`src/rtl/ram_sp_init_if.sv`:
```
// Access bus for ram_sp_init: req/ready handshake, byte-enable writes, clear/init status and read return.
interface ram_sp_init_if #(
    parameter int DATA_W = 8,
    parameter int ADDR_W = 6
);
    logic                clr;
    logic                req;
    logic                we;
    logic [ADDR_W-1:0]   addr;
    logic [DATA_W-1:0]   wdata;
    logic [DATA_W/8-1:0] be;
    logic                ready;
    logic                init_done;
    logic [DATA_W-1:0]   rdata;
    logic                rvalid;

    modport master (
        output clr, req, we, addr, wdata, be,
        input  ready, init_done, rdata, rvalid
    );

    modport slave (
        input  clr, req, we, addr, wdata, be,
        output ready, init_done, rdata, rvalid
    );
endinterface

```
`src/rtl/ram_sp_init.sv`:
```
// Parametrised single-port RAM with byte enables, registered read and a hardware init sweep.
// Define RAM_OUT_REG_EN to add an output register stage (read latency 2 instead of 1).
module ram_sp_init #(
    parameter int                DATA_W   = 8,
    parameter int                ADDR_W   = 6,
    parameter logic [DATA_W-1:0] INIT_VAL = '0
) (
    input logic          clk,
    input logic          rst_n,
    ram_sp_init_if.slave bus
);
    localparam int DEPTH  = 2 ** ADDR_W;
    localparam int NBYTES = DATA_W / 8;

    typedef enum logic {INIT, RUN} state_t;

    state_t            state_q;
    logic [ADDR_W-1:0] cnt_q;
    logic              ready_q;
    logic              init_done_q;
    logic              rvalid_q;
    logic [DATA_W-1:0] rdata_q;
    logic [DATA_W-1:0] mem [DEPTH];

    logic accept;
    logic rd_accept;
    logic wr_accept;

    assign accept    = bus.req && ready_q;
    assign rd_accept = accept && !bus.we;
    assign wr_accept = accept && bus.we;

    // The array is not reset; during INIT the sweep owns the single write port.
    always_ff @(posedge clk) begin
        if (state_q == INIT) begin
            mem[cnt_q] <= INIT_VAL;
        end else if (wr_accept) begin
            for (int i = 0; i < NBYTES; i++) begin
                if (bus.be[i]) begin
                    mem[bus.addr][8*i +: 8] <= bus.wdata[8*i +: 8];
                end
            end
        end
    end

    always_ff @(posedge clk or negedge rst_n) begin
        if (!rst_n) begin
            state_q     <= INIT;
            cnt_q       <= '0;
            ready_q     <= 1'b0;
            init_done_q <= 1'b0;
            rvalid_q    <= 1'b0;
            rdata_q     <= '0;
        end else begin
            rvalid_q <= rd_accept;
            if (rd_accept) begin
                rdata_q <= mem[bus.addr];
            end
            case (state_q)
                INIT: begin
                    if (bus.clr) begin
                        cnt_q <= '0;
                    end else if (cnt_q == ADDR_W'(DEPTH - 1)) begin
                        state_q     <= RUN;
                        cnt_q       <= '0;
                        ready_q     <= 1'b1;
                        init_done_q <= 1'b1;
                    end else begin
                        cnt_q <= cnt_q + 1'b1;
                    end
                end
                RUN: begin
                    // A request accepted alongside clr still completes; the sweep overwrites it later.
                    if (bus.clr) begin
                        state_q     <= INIT;
                        cnt_q       <= '0;
                        ready_q     <= 1'b0;
                        init_done_q <= 1'b0;
                    end
                end
                default: begin
                    state_q <= INIT;
                    cnt_q   <= '0;
                end
            endcase
        end
    end

    assign bus.ready     = ready_q;
    assign bus.init_done = init_done_q;

`ifdef RAM_OUT_REG_EN
    logic              rvalid_out_q;
    logic [DATA_W-1:0] rdata_out_q;

    // Extra pipeline stage: only rst_n flushes it, clr lets in-flight reads drain.
    always_ff @(posedge clk or negedge rst_n) begin
        if (!rst_n) begin
            rvalid_out_q <= 1'b0;
            rdata_out_q  <= '0;
        end else begin
            rvalid_out_q <= rvalid_q;
            rdata_out_q  <= rdata_q;
        end
    end

    assign bus.rvalid = rvalid_out_q;
    assign bus.rdata  = rdata_out_q;
`else
    assign bus.rvalid = rvalid_q;
    assign bus.rdata  = rdata_q;
`endif
endmodule

```
`src/flat_wrapper.sv`:
```
// flat-port wrapper written by rule: the top's interface ports become plain ports
module ram_sp_init_flat 
#(
    parameter int                DATA_W   = 8,
    parameter int                ADDR_W   = 6,
    parameter logic [DATA_W-1:0] INIT_VAL = '0
)
  (clk, rst_n, bus_clr, bus_req, bus_we, bus_addr, bus_wdata, bus_be, bus_ready, bus_init_done, bus_rdata, bus_rvalid);
  ram_sp_init_if #(.DATA_W(DATA_W), .ADDR_W(ADDR_W)) bus_i ();
  input logic clk;
  input logic rst_n;
  input wire logic [$bits(bus_i.clr)-1:0] bus_clr;
  input wire logic [$bits(bus_i.req)-1:0] bus_req;
  input wire logic [$bits(bus_i.we)-1:0] bus_we;
  input wire logic [$bits(bus_i.addr)-1:0] bus_addr;
  input wire logic [$bits(bus_i.wdata)-1:0] bus_wdata;
  input wire logic [$bits(bus_i.be)-1:0] bus_be;
  output wire logic [$bits(bus_i.ready)-1:0] bus_ready;
  output wire logic [$bits(bus_i.init_done)-1:0] bus_init_done;
  output wire logic [$bits(bus_i.rdata)-1:0] bus_rdata;
  output wire logic [$bits(bus_i.rvalid)-1:0] bus_rvalid;
  assign bus_i.clr = bus_clr;
  assign bus_i.req = bus_req;
  assign bus_i.we = bus_we;
  assign bus_i.addr = bus_addr;
  assign bus_i.wdata = bus_wdata;
  assign bus_i.be = bus_be;
  assign bus_ready = bus_i.ready;
  assign bus_init_done = bus_i.init_done;
  assign bus_rdata = bus_i.rdata;
  assign bus_rvalid = bus_i.rvalid;
  ram_sp_init #(.DATA_W(DATA_W), .ADDR_W(ADDR_W), .INIT_VAL(INIT_VAL)) u_core (.clk(clk), .rst_n(rst_n), .bus(bus_i));
endmodule
```
`config.mk`:
```
export PLATFORM = asap7
export DESIGN_NAME = ram_sp_init_flat
export DESIGN_NICKNAME = d
export VERILOG_FILES = /design/src/rtl/ram_sp_init_if.sv /design/src/rtl/ram_sp_init.sv /design/src/flat_wrapper.sv
export SDC_FILE = /design/constraint.sdc
export NUM_CORES = 1
export LEC_CHECK = 0
export ABC_AREA = 0
export BUFFER_PORTS_ARGS = -buffer_cell BUFx2_ASAP7_75t_R
export CAP_MARGIN = 0
export CORE_ASPECT_RATIO = 2
export CORE_MARGIN = 2
export CORE_UTILIZATION = 35
export CORNER = BC
export CTS_CLUSTER_SIZE = 12
export DETAILED_ROUTE_END_ITERATION = 10
export GPL_ROUTABILITY_DRIVEN = 0
export HOLD_SLACK_MARGIN = 15.0
export PLACE_DENSITY = 0.56
export SYNTH_ARGS = -nofsm -noshare
export SYNTH_HDL_FRONTEND = slang
export SYNTH_SLANG_ARGS = --single-unit
```
`constraint.sdc`:
```
# times in ps, capacitances in fF
create_clock -name clk -period 300 [get_ports clk]
set_input_delay 30 -clock clk [delete_from_list [all_inputs] [get_ports clk]]
set_output_delay 30 -clock clk [all_outputs]
set_load 1 [all_outputs]
```
==> results of run 1 <==
[cell usage in the layout (no fill, tap or decap), drive strengths merged, types with 23 or more instances in the layout]
| cell | n |
|---|---|
| DFFHQN | 512 |
| OR3 | 403 |
| OA21 | 319 |
| OAI21 | 270 |
| BUF | 261 |
| NAND2 | 257 |
| INV | 214 |
| OA211 | 152 |
| NOR2 | 119 |
| AO21 | 103 |
| OR2 | 70 |
| AO221 | 67 |
| AND3 | 38 |
| AOI21 | 31 |
| AND2 | 25 |
| OA221 | 23 |
[where the power goes]
group / switching (mW) / internal [mW] / total (mW)
logic: 0.340 / 0.288 / 0.628
registers: 0.0482 / 2.81 / 2.86
clock network: 1.08 / 2.32 / 3.40
[timing repair]
| action | CTS | global route |
|---|---|---|
| endpoints found under the setup margin | 3 | 22 |
| hold endpoints to repair | 86 | 0 |
| gates cloned | 0 | 0 |
| hold buffers | 27 | 0 |
| pin swaps | 0 | 2 |
| resized for setup | 1 | 0 |
| setup buffers | 0 | 4 |
[state kept, by name (all words and copies together), names as in the netlist]
signal / flops
u_core.cnt_q: 6
u_core.bus.ready: 1
u_core.bus.rvalid: 1
u_core.state_q: 1
u_core.bus.rdata: 8
u_core.mem: 512
[cell type report]
type	count	area (µm²)
clock buffer	61	23.2
multi-input combinational	1904	196
tie	17	0.744
sequential	529	156
timing repair buffer	200	20.3
inverter	213	9.42
fill	4966	677
clock inverter	1	0.146
tap	346	10.1
[worst min-delay path, stage by stage]
cell and delay [ps]:
BUFx2 10, BUFx2 11, BUFx2 11, BUFx2 11, BUFx2 15, OR3x1 13
NAND2x1 6
[worst min path at each step]
| stage | depth (start not counted) | to | startpoint |
|---|---|---|---|
| after floorplan | 0 | u_core.bus.rdata[0] | rst_n |
| after global placement | 1 | u_core.mem[44][2] | u_core.mem[44][2] |
| after detailed placement | 1 | u_core.mem[44][2] | u_core.mem[44][2] |
| after CTS | 7 | u_core.bus.ready | bus_clr |
| after global routing | 4 | u_core.mem[48][3] | bus_wdata[3] |
| final | 7 | u_core.bus.ready | bus_clr |
[through the flow]
stage	util (%)	setup WS, ps	hold WS [ps]	setup TNS (ps)	cells
3_5_place_dp	35.7	8.68	34.6	0	3178
6_report	38.0	5.41	27.4	0	3271
5_1_grt	38.0	-0.938	23.9	-2.62	3271
4_1_cts	38.0	4.85	15.6	0	3267
2_1_floorplan	-	63.3	13.1	0	2943
3_3_place_gp	35.7	14.1	34.3	0	3178
[logic make-up after synthesis]
kind of cell / share of synthesized area [%]
other: 0.0113
and+or+nand+nor: 21.6
xor gates and xnor gates: 0.0416
AOI/OAI and AO/OA: 29.0
DFF: 40.4
buffers and inverters: 8.91
[per-layer routing]
metal / global-route usage (%) / part of all wire, % / vias to the layer above
M5: 3.23 / 4.9 / 0
M4: 1.34 / 7.4 / 191
M6: 0 / 0 / 0
M3: 22.1 / 56 / 1558
M7: 0 / 0 / -
M2: 17.6 / 32 / 15700
M1: - / - / 10100
==> impl_metrics.csv, run 1 <==
group,metric,value,unit
worst_setup_path,cp_max_fo,27,
yosys,ys_ff_latch,529,
final_layout,final_area,415,µm²
sta,period_share,98.2,%
sta,finalHoldViolations,0,
worst_setup_path,regToRegEndpoint,"u_core.mem[27][1]",
worst_setup_path,worst-setup-path-type,"reg -> reg",
detailed_routing,route.m4.wl,825,µm
final_layout,areaGrowthSynthToFinish,7.68,%
yosys,synth_top_flop_cell,"DFFHQNx1",
sta,slew_headroom,37.8,%
worst_setup_path,critical_path_buf_inv_count,4,
power_and_ir_drop,ir_drop,9.85,mV
yosys,yosysTopAreaCell,"DFFHQNx1",
hold_path,hp-class,"in -> reg",
detailed_routing,vias_per_cell,8.42,
detailed_routing,ant_nets,0,
worst_setup_path,cp_common_cell,"BUFx6f",
place,io_buffers,30,
clock_network,htreeDepth,2,
floorplan,pin_count,31,
clock_network,clk_path_buf_depth,3,
detailed_routing,detail_route.drc_violations,0,
yosys,netlist_top_cells_count,"DFFHQNx1, OR3x1, OA21x2",
worst_setup_path,cp-endpoint,"u_core.mem[27][1]",
yosys,ys.warnings.count,1,
yosys,synth_cells,2927,
yosys,yosysMostFrequentCell,"DFFHQNx1",
sta,finalSetupViolCount,0,
worst_setup_path,cp_top_family,"buffers and inverters",
floorplan,die_h,51.0,µm
worst_setup_path,critPathArrivalTime,348,ps
worst_setup_path,reg2reg_slack,5,ps
sta,tightest_slew,199,ps
sta,fmax,3.39,GHz
floorplan,die_w,27.5,µm
grt,grt_overflow,0,
worst_setup_path,crit_slowest_cell,"DFFASRHQNx1",
floorplan,core-area,0.00109,mm²
clock_network,clkLatencyLatePin,74,ps
place,post_dp_cell_area,390,µm²
clock_network,cts_made_buffers,50,
worst_setup_path,crit_path_start_kind,"register",
detailed_routing,wl_m3,6.25,mm
final_layout,nets,2935,
worst_setup_path,startpoint,"u_core.bus.ready",
floorplan,die_area,0.00140,mm²
yosys,syn_area,386,µm²
status,status,"completed",
worst_setup_path,crit_chain,"INVx2 > AND4x2 > BUFx6f > OR3x1 > AO21x2 > BUFx3 > NOR2x2 > BUFx6f > OAI21x1",
detailed_routing,wirelength_m2,3.53,mm
detailed_routing,vias,27500,
detailed_routing,drtIter0Drc,869,
sta,period_minus_slack,295,ps
grt,grt_pass1_vias,24200,
detailed_routing,drt_first_pass_iters,4,
worst_setup_path,cp_num_cells,9,
yosys,syn_area_per_cell,0.132,µm²
clock_network,cts_tree,"built",
detailed_routing,post_drt_wl_per_cell,3.41,µm
power_and_ir_drop,leakagePower,287,nW
floorplan,num_rows,173,
worst_setup_path,endpoint_kind,"register",
clock_network,clockRootBuffer,"BUFx16f",
power_and_ir_drop,finalPower,6.89,mW
worst_setup_path,worstPathRequired,353,ps
yosys,synth.area.top_cells,"DFFHQNx1, OR3x1, OA21x2",
sta,finalClockSkew,10.7,ps
grt,grt_usage,9.25,%
worst_setup_path,worstRegToRegCells,9,
place,hpwl,7.87,mm
yosys,synth_top_area_share,38.7,%
worst_setup_path,rr_startpoint,"u_core.bus.ready",
grt,grt_pass1_wl,15.8,mm
worst_setup_path,cpPeakStageDelay,57,ps
clock_network,numClockSinks,529,
sta,slew_violations,0,
grt,grt_max_degree,79,
final_layout,drive_gt1_share,31.1,%
clock_network,path_clk_slew,10,ps
power_and_ir_drop,powerDensity,16600,mW/mm²
run,drv_cap,0,
final_layout,diodes,0,
yosys,synth.distinct_cells,40,
yosys,yosysSeqAreaShare,40.4,%
detailed_routing,wirelength,11.2,mm
floorplan,initial_core_util,35.3,%
yosys,synthArstFlopShare,3.21,%
(Power assumes the default switching activity.)
==> inputs of run 2 (changes only) <==
Settings changed: CORE_ASPECT_RATIO 2 to 1.75.
==> impl_metrics.csv, run 2 (synthesis gave the netlist of run 1 again) <==
group,metric,value,unit
status,status,"complete, but fails checks",
status,failed_checks,"setup timing",
sta,tightest_slew,155,ps
grt,use_m2,18.7,%
place,io_buffers,30,
worst_setup_path,cp_max_fo,43,
clock_network,cts_tree,"built",
power_and_ir_drop,ir_drop,7.29,mV
sta,grt_setup_unrepaired,"yes",
clock_network,numClockSinks,529,
detailed_routing,drtIter0Drc,685,
final_layout,fill_cells,4929,
sta,finalHoldViolations,0,
detailed_routing,vias_per_cell,8.41,
detailed_routing,wirelength,10.9,mm
detailed_routing,ant_nets,0,
grt,m4_usage,1.30,%
worst_setup_path,crit_path_start_kind,"register",
clock_network,clkLatencyLatePin,71,ps
sta,hold_ws,24.4,ps
worst_setup_path,critPathArrivalTime,358,ps
final_layout,regMostFlops,"u_core.mem",
final_layout,nets,2932,
final_layout,seq_area,156,µm²
grt,busiest_layer,"M3",
grt,grt_pass1_wl,15.6,mm
sta,setup_ws,-0.433,ps
final_layout,areaGrowthSynthToFinish,7.24,%
clock_network,htreeDepth,2,
power_and_ir_drop,leakagePower,286,nW
sta,fmax,3.33,GHz
worst_setup_path,cp_top_family,"simple AND/OR/NAND/NOR gates",
final_layout,mostFrequentLayoutCells,"DFFHQNx1, OR3x1, OA21x2",
worst_setup_path,crit_slowest_cell,"DFFASRHQNx1",
worst_setup_path,worstPathRequired,358,ps
floorplan,pin_count,31,
floorplan,die_w,29.1,µm
worst_setup_path,worstRegToRegCells,8,
place,dp_worst_setup_slack,6.50,ps
detailed_routing,detail_route.drc_violations,0,
run,drv_cap,0,
clock_network,path_clk_slew,10,ps
grt,grt_usage,9.03,%
worst_setup_path,cp_num_cells,8,
sta,finalClockSkew,8.88,ps
worst_setup_path,cpPeakStageDelay,56,ps
floorplan,die_area,0.00139,mm²
detailed_routing,vias,27300,
final_layout,largest_register_ffs,512,
sta,period_minus_slack,300,ps
sta,slew_violations,0,
floorplan,die_h,47.9,µm
floorplan,core-area,0.00109,mm²
worst_setup_path,critical_path_buf_inv_count,3,
grt,grtUsagem3,21.1,%
final_layout,multi_input_area,196,µm²
power_and_ir_drop,finalPower,6.80,mW
sta,period_share,100,%
worst_setup_path,crit_chain,"OR4x2 > BUFx6f > OR3x2 > AO21x2 > BUFx10 > NOR2x2 > BUFx6f > OA21x2",
worst_setup_path,endpoint_kind,"register",
detailed_routing,post_drt_wl_per_cell,3.35,µm
final_layout,drive_gt1_share,31.2,%
final_layout,mostFrequentLayoutCell,"DFFHQNx1",
hold_path,hp-class,"in -> async",
place,hpwl,7.49,mm
final_layout,diodes,0,
sta,slew_headroom,51.5,%
clock_network,clockRootBuffer,"BUFx16f",
sta,finalSetupViolCount,5,
clock_network,clk_path_buf_depth,3,
worst_setup_path,cp_common_cell,"BUFx6f",
floorplan,initial_core_util,35.3,%
floorplan,num_rows,162,
power_and_ir_drop,powerDensity,16400,mW/mm²
clock_network,cts_made_buffers,50,
worst_setup_path,worst-setup-path-type,"reg -> reg",
grt,grt_pass1_vias,24300,
grt,grt_overflow,0,
detailed_routing,drt_first_pass_iters,5,
grt,grt_max_degree,61,
==> run 2: final timing paths <==
path	start	to	slack, ps
max in group asynchronous	rst_n	u_core.bus.rvalid	251
min in group clk	bus_clr	u_core.bus.ready	27
min reg2reg	u_core.mem[43][4]	u_core.mem[43][4]	35
min	rst_n	u_core.bus.ready	24
max	u_core.bus.ready	u_core.mem[14][7]	-0.4
max reg2reg	u_core.bus.ready	u_core.mem[14][7]	-0.4
==> run 2: layout make-up <==
class | instances | share of cell area, %
Clock buffer | 59 | 5.39
Clock inverter | 2 | 0.0705
Inverter | 213 | 2.28
Multi-Input combinational cell | 1904 | 47.4
Sequential cell | 529 | 37.6
Tap cell | 324 | 2.28
Tie cell | 17 | 0.180
Timing Repair Buffer | 197 | 4.77
==> run 2: power breakdown <==
group	leakage, nW	switching (mW)	internal [mW]	total, mW
registers	83.7	0.0486	2.81	2.86
logic	179	0.340	0.292	0.632
clock network	23.2	1.08	2.24	3.31
==> run 2: worst reg2reg max path, stage by stage, from the launching register on <==
cell         delay [ps]
DFFASRHQNx1          56
OR4x2                43
BUFx6f               19
OR3x2                31
AO21x2               26
BUFx10               23
NOR2x2               56
BUFx6f               18
OA21x2               16
==> run 2: routing by layer <==
layer / share of wire, % / wire [µm] / vias to the layer above
M1: - / - / 10000
M2: 35 / 3780 / 15600
M3: 55 / 5980 / 1482
M4: 7.3 / 795 / 165
M5: 3.0 / 331 / 0
M6: 0 / 0 / 0
M7: 0 / 0 / -
==> run 2: stage by stage <==
stage / TNS (ps) / cell area (µm²) / std cells / utilization [%]
floorplan: 0 / 386 / 2943 / -
global placement: 0 / 388 / 3146 / 35.4
detailed placement: 0 / 388 / 3146 / 35.4
CTS: 0 / 412 / 3234 / 37.7
global route: -11.4 / 414 / 3245 / 37.8
finish: -1.41 / 414 / 3245 / 37.8
==> run 2: timing repair <==
action / in CTS / in global routing
setup buffers: 0 / 11
resized for setup: 0 / 11
hold endpoints to repair: 111 / 0
endpoints found under the setup margin: 0 / 65
hold buffers: 27 / 0
==> inputs of run 3 (changes only) <==
Settings changed: CTS_BUF_LIST from default to BUFx8_ASAP7_75t_R.
==> impl_metrics.csv, run 3 (synthesis gave the netlist of run 1 again) <==
group,metric,value,unit
power_and_ir_drop,p_clk_share,37.0,%
clock_network,numClockSinks,529,
floorplan,num_rows,162,
detailed_routing,route.m4.wl,769,µm
grt,grt_overflow,0,
power_and_ir_drop,ir_drop,3.75,mV
final_layout,areaGrowthSynthToFinish,4.80,%
final_layout,diodes,0,
sta,finalHoldViolations,0,
floorplan,die_area,0.00139,mm²
sta,slew_violations,0,
detailed_routing,wirelength,10.9,mm
final_layout,drive_gt1_share,31.2,%
worst_setup_path,cp_max_fo,14,
floorplan,die_w,29.1,µm
final_layout,mostFrequentLayoutCells,"DFFHQNx1, OR3x1, OA21x2",
grt,grt_pass1_vias,24400,
floorplan,initial_core_util,35.3,%
worst_setup_path,worst-setup-path-type,"reg -> reg",
power_and_ir_drop,leakagePower,273,nW
sta,finalClockSkew,6.50,ps
worst_setup_path,critPathArrivalTime,357,ps
worst_setup_path,worstPathRequired,359,ps
final_layout,regMostFlops,"u_core.mem",
detailed_routing,post_drt_wl_per_cell,3.32,µm
clock_network,cts_tree,"built",
run,drv_cap,0,
detailed_routing,vias_per_cell,8.41,
final_layout,final_area,404,µm²
clock_network,cts_made_buffers,56,
floorplan,core-area,0.00109,mm²
detailed_routing,ant_nets,0,
grt,grt_max_degree,61,
place,place_inst,3146,
sta,setup_ws,1.24,ps
power_and_ir_drop,p_int,4.16,mW
sta,fmax,3.35,GHz
final_layout,largest_register_ffs,512,
detailed_routing,drt_first_pass_iters,4,
final_layout,nets,2935,
sta,period_share,99.6,%
place,hpwl,7.49,mm
clock_network,clk_path_buf_depth,3,
worst_setup_path,endpoint_kind,"register",
sta,period_minus_slack,299,ps
grt,grt_pass1_wl,15.6,mm
sta,finalSetupViolCount,0,
final_layout,mostFrequentLayoutCell,"DFFHQNx1",
final_layout,final-instance-count-excl-fill,3278,
clock_network,htreeDepth,2,
detailed_routing,vias,27600,
sta,grt_setup_unrepaired,"yes",
status,status,"completed",
power_and_ir_drop,switchingPower,1.36,mW
power_and_ir_drop,pwr-share-seq,51.5,%
clock_network,clkLatencyLatePin,74,ps
sta,slew_headroom,49.9,%
detailed_routing,wirelength_m2,3.81,mm
place,post_dp_cell_area,388,µm²
power_and_ir_drop,combPwrFrac,11.5,%
worst_setup_path,crit_path_start_kind,"register",
power_and_ir_drop,switching_share,24.7,%
grt,grt_usage,9.04,%
clock_network,path_clk_slew,14,ps
power_and_ir_drop,powerDensity,13700,mW/mm²
hold_path,hp-class,"in -> reg",
final_layout,final_util,37.0,%
sta,tightest_slew,160,ps
floorplan,die_h,47.9,µm
detailed_routing,detail_route.drc_violations,0,
place,dp_worst_setup_slack,6.50,ps
floorplan,pin_count,31,
detailed_routing,drtIter0Drc,687,
detailed_routing,wl_m3,5.97,mm
place,io_buffers,30,
clock_network,clockRootBuffer,"BUFx8",
sta,hold_ws,22.2,ps
run 3: what timing repair did:
action / in CTS / in global routing
endpoints found under the hold margin: 111 / 0
hold buffers: 27 / 0
resized for setup: 0 / 8
setup buffers: 0 / 8
setup endpoints to repair: 0 / 34
run 3: path summary, 6_finish.rpt:
| path | start | end | slack [ps] | cells after the start |
|---|---|---|---|---|
| setup / recovery | u_core.state_q | u_core.mem[15][7] | 1 | 9 |
| hold / removal | bus_wdata[1] | u_core.mem[55][1] | 22 | 4 |
| setup reg to reg | u_core.state_q | u_core.mem[15][7] | 1 | 9 |
| hold reg to reg | u_core.mem[41][4] | u_core.mem[41][4] | 35 | 1 |
| max in group asynchronous | rst_n | u_core.state_q | 229 | 8 |
| min in group asynchronous | rst_n | u_core.cnt_q[3] | 29 | 7 |
run 3: power groups by stage:
| stage | registers, mW | clock network [mW] | logic (mW) |
|---|---|---|---|
| detailed placement | 2.93 | 0 | 0.615 |
| floorplan | 2.92 | 0 | 0.508 |
| global route | 2.85 | 2.15 | 0.656 |
| global placement | 2.93 | 0 | 0.612 |
| CTS | 2.85 | 2.07 | 0.626 |
| finish | 2.85 | 2.05 | 0.633 |
run 3: through the flow:
step | setup TNS [ps] | power [mW]
2_1_floorplan | 0 | 3.43
3_5_place_dp | 0 | 3.55
4_1_cts | 0 | 5.54
5_1_grt | -7.58 | 5.65
6_report | 0 | 5.53
3_3_place_gp | 0 | 3.54
run 3: layout make-up:
| class | count | area (µm²) |
|---|---|---|
| tie | 17 | 0.744 |
| clock inverter | 27 | 1.33 |
| timing repair buffer | 194 | 19.5 |
| multi-input combinational | 1904 | 196 |
| clock buffer | 70 | 12.2 |
| fill | 4993 | 689 |
| inverter | 213 | 9.42 |
| tap | 324 | 9.45 |
| sequential | 529 | 156 |
run 3: per-layer routing:
layer  share of wire (%)  GRT usage (%)
M5                   3.2           2.16
M3                    55           21.0
M6                     0              0
M2                    35           18.6
M7                     0              0
M4                   7.1           1.46
run 3: critical path, cell delays in order, from the launching register on:
cell and delay [ps]:
DFFASRHQNx1 53, BUFx6f 20, INVx4 7, AND4x2 38
BUFx6f 21, BUFx6f 16, NAND2x1 31, BUFx3 30
OR3x1 30, OAI21x1 6
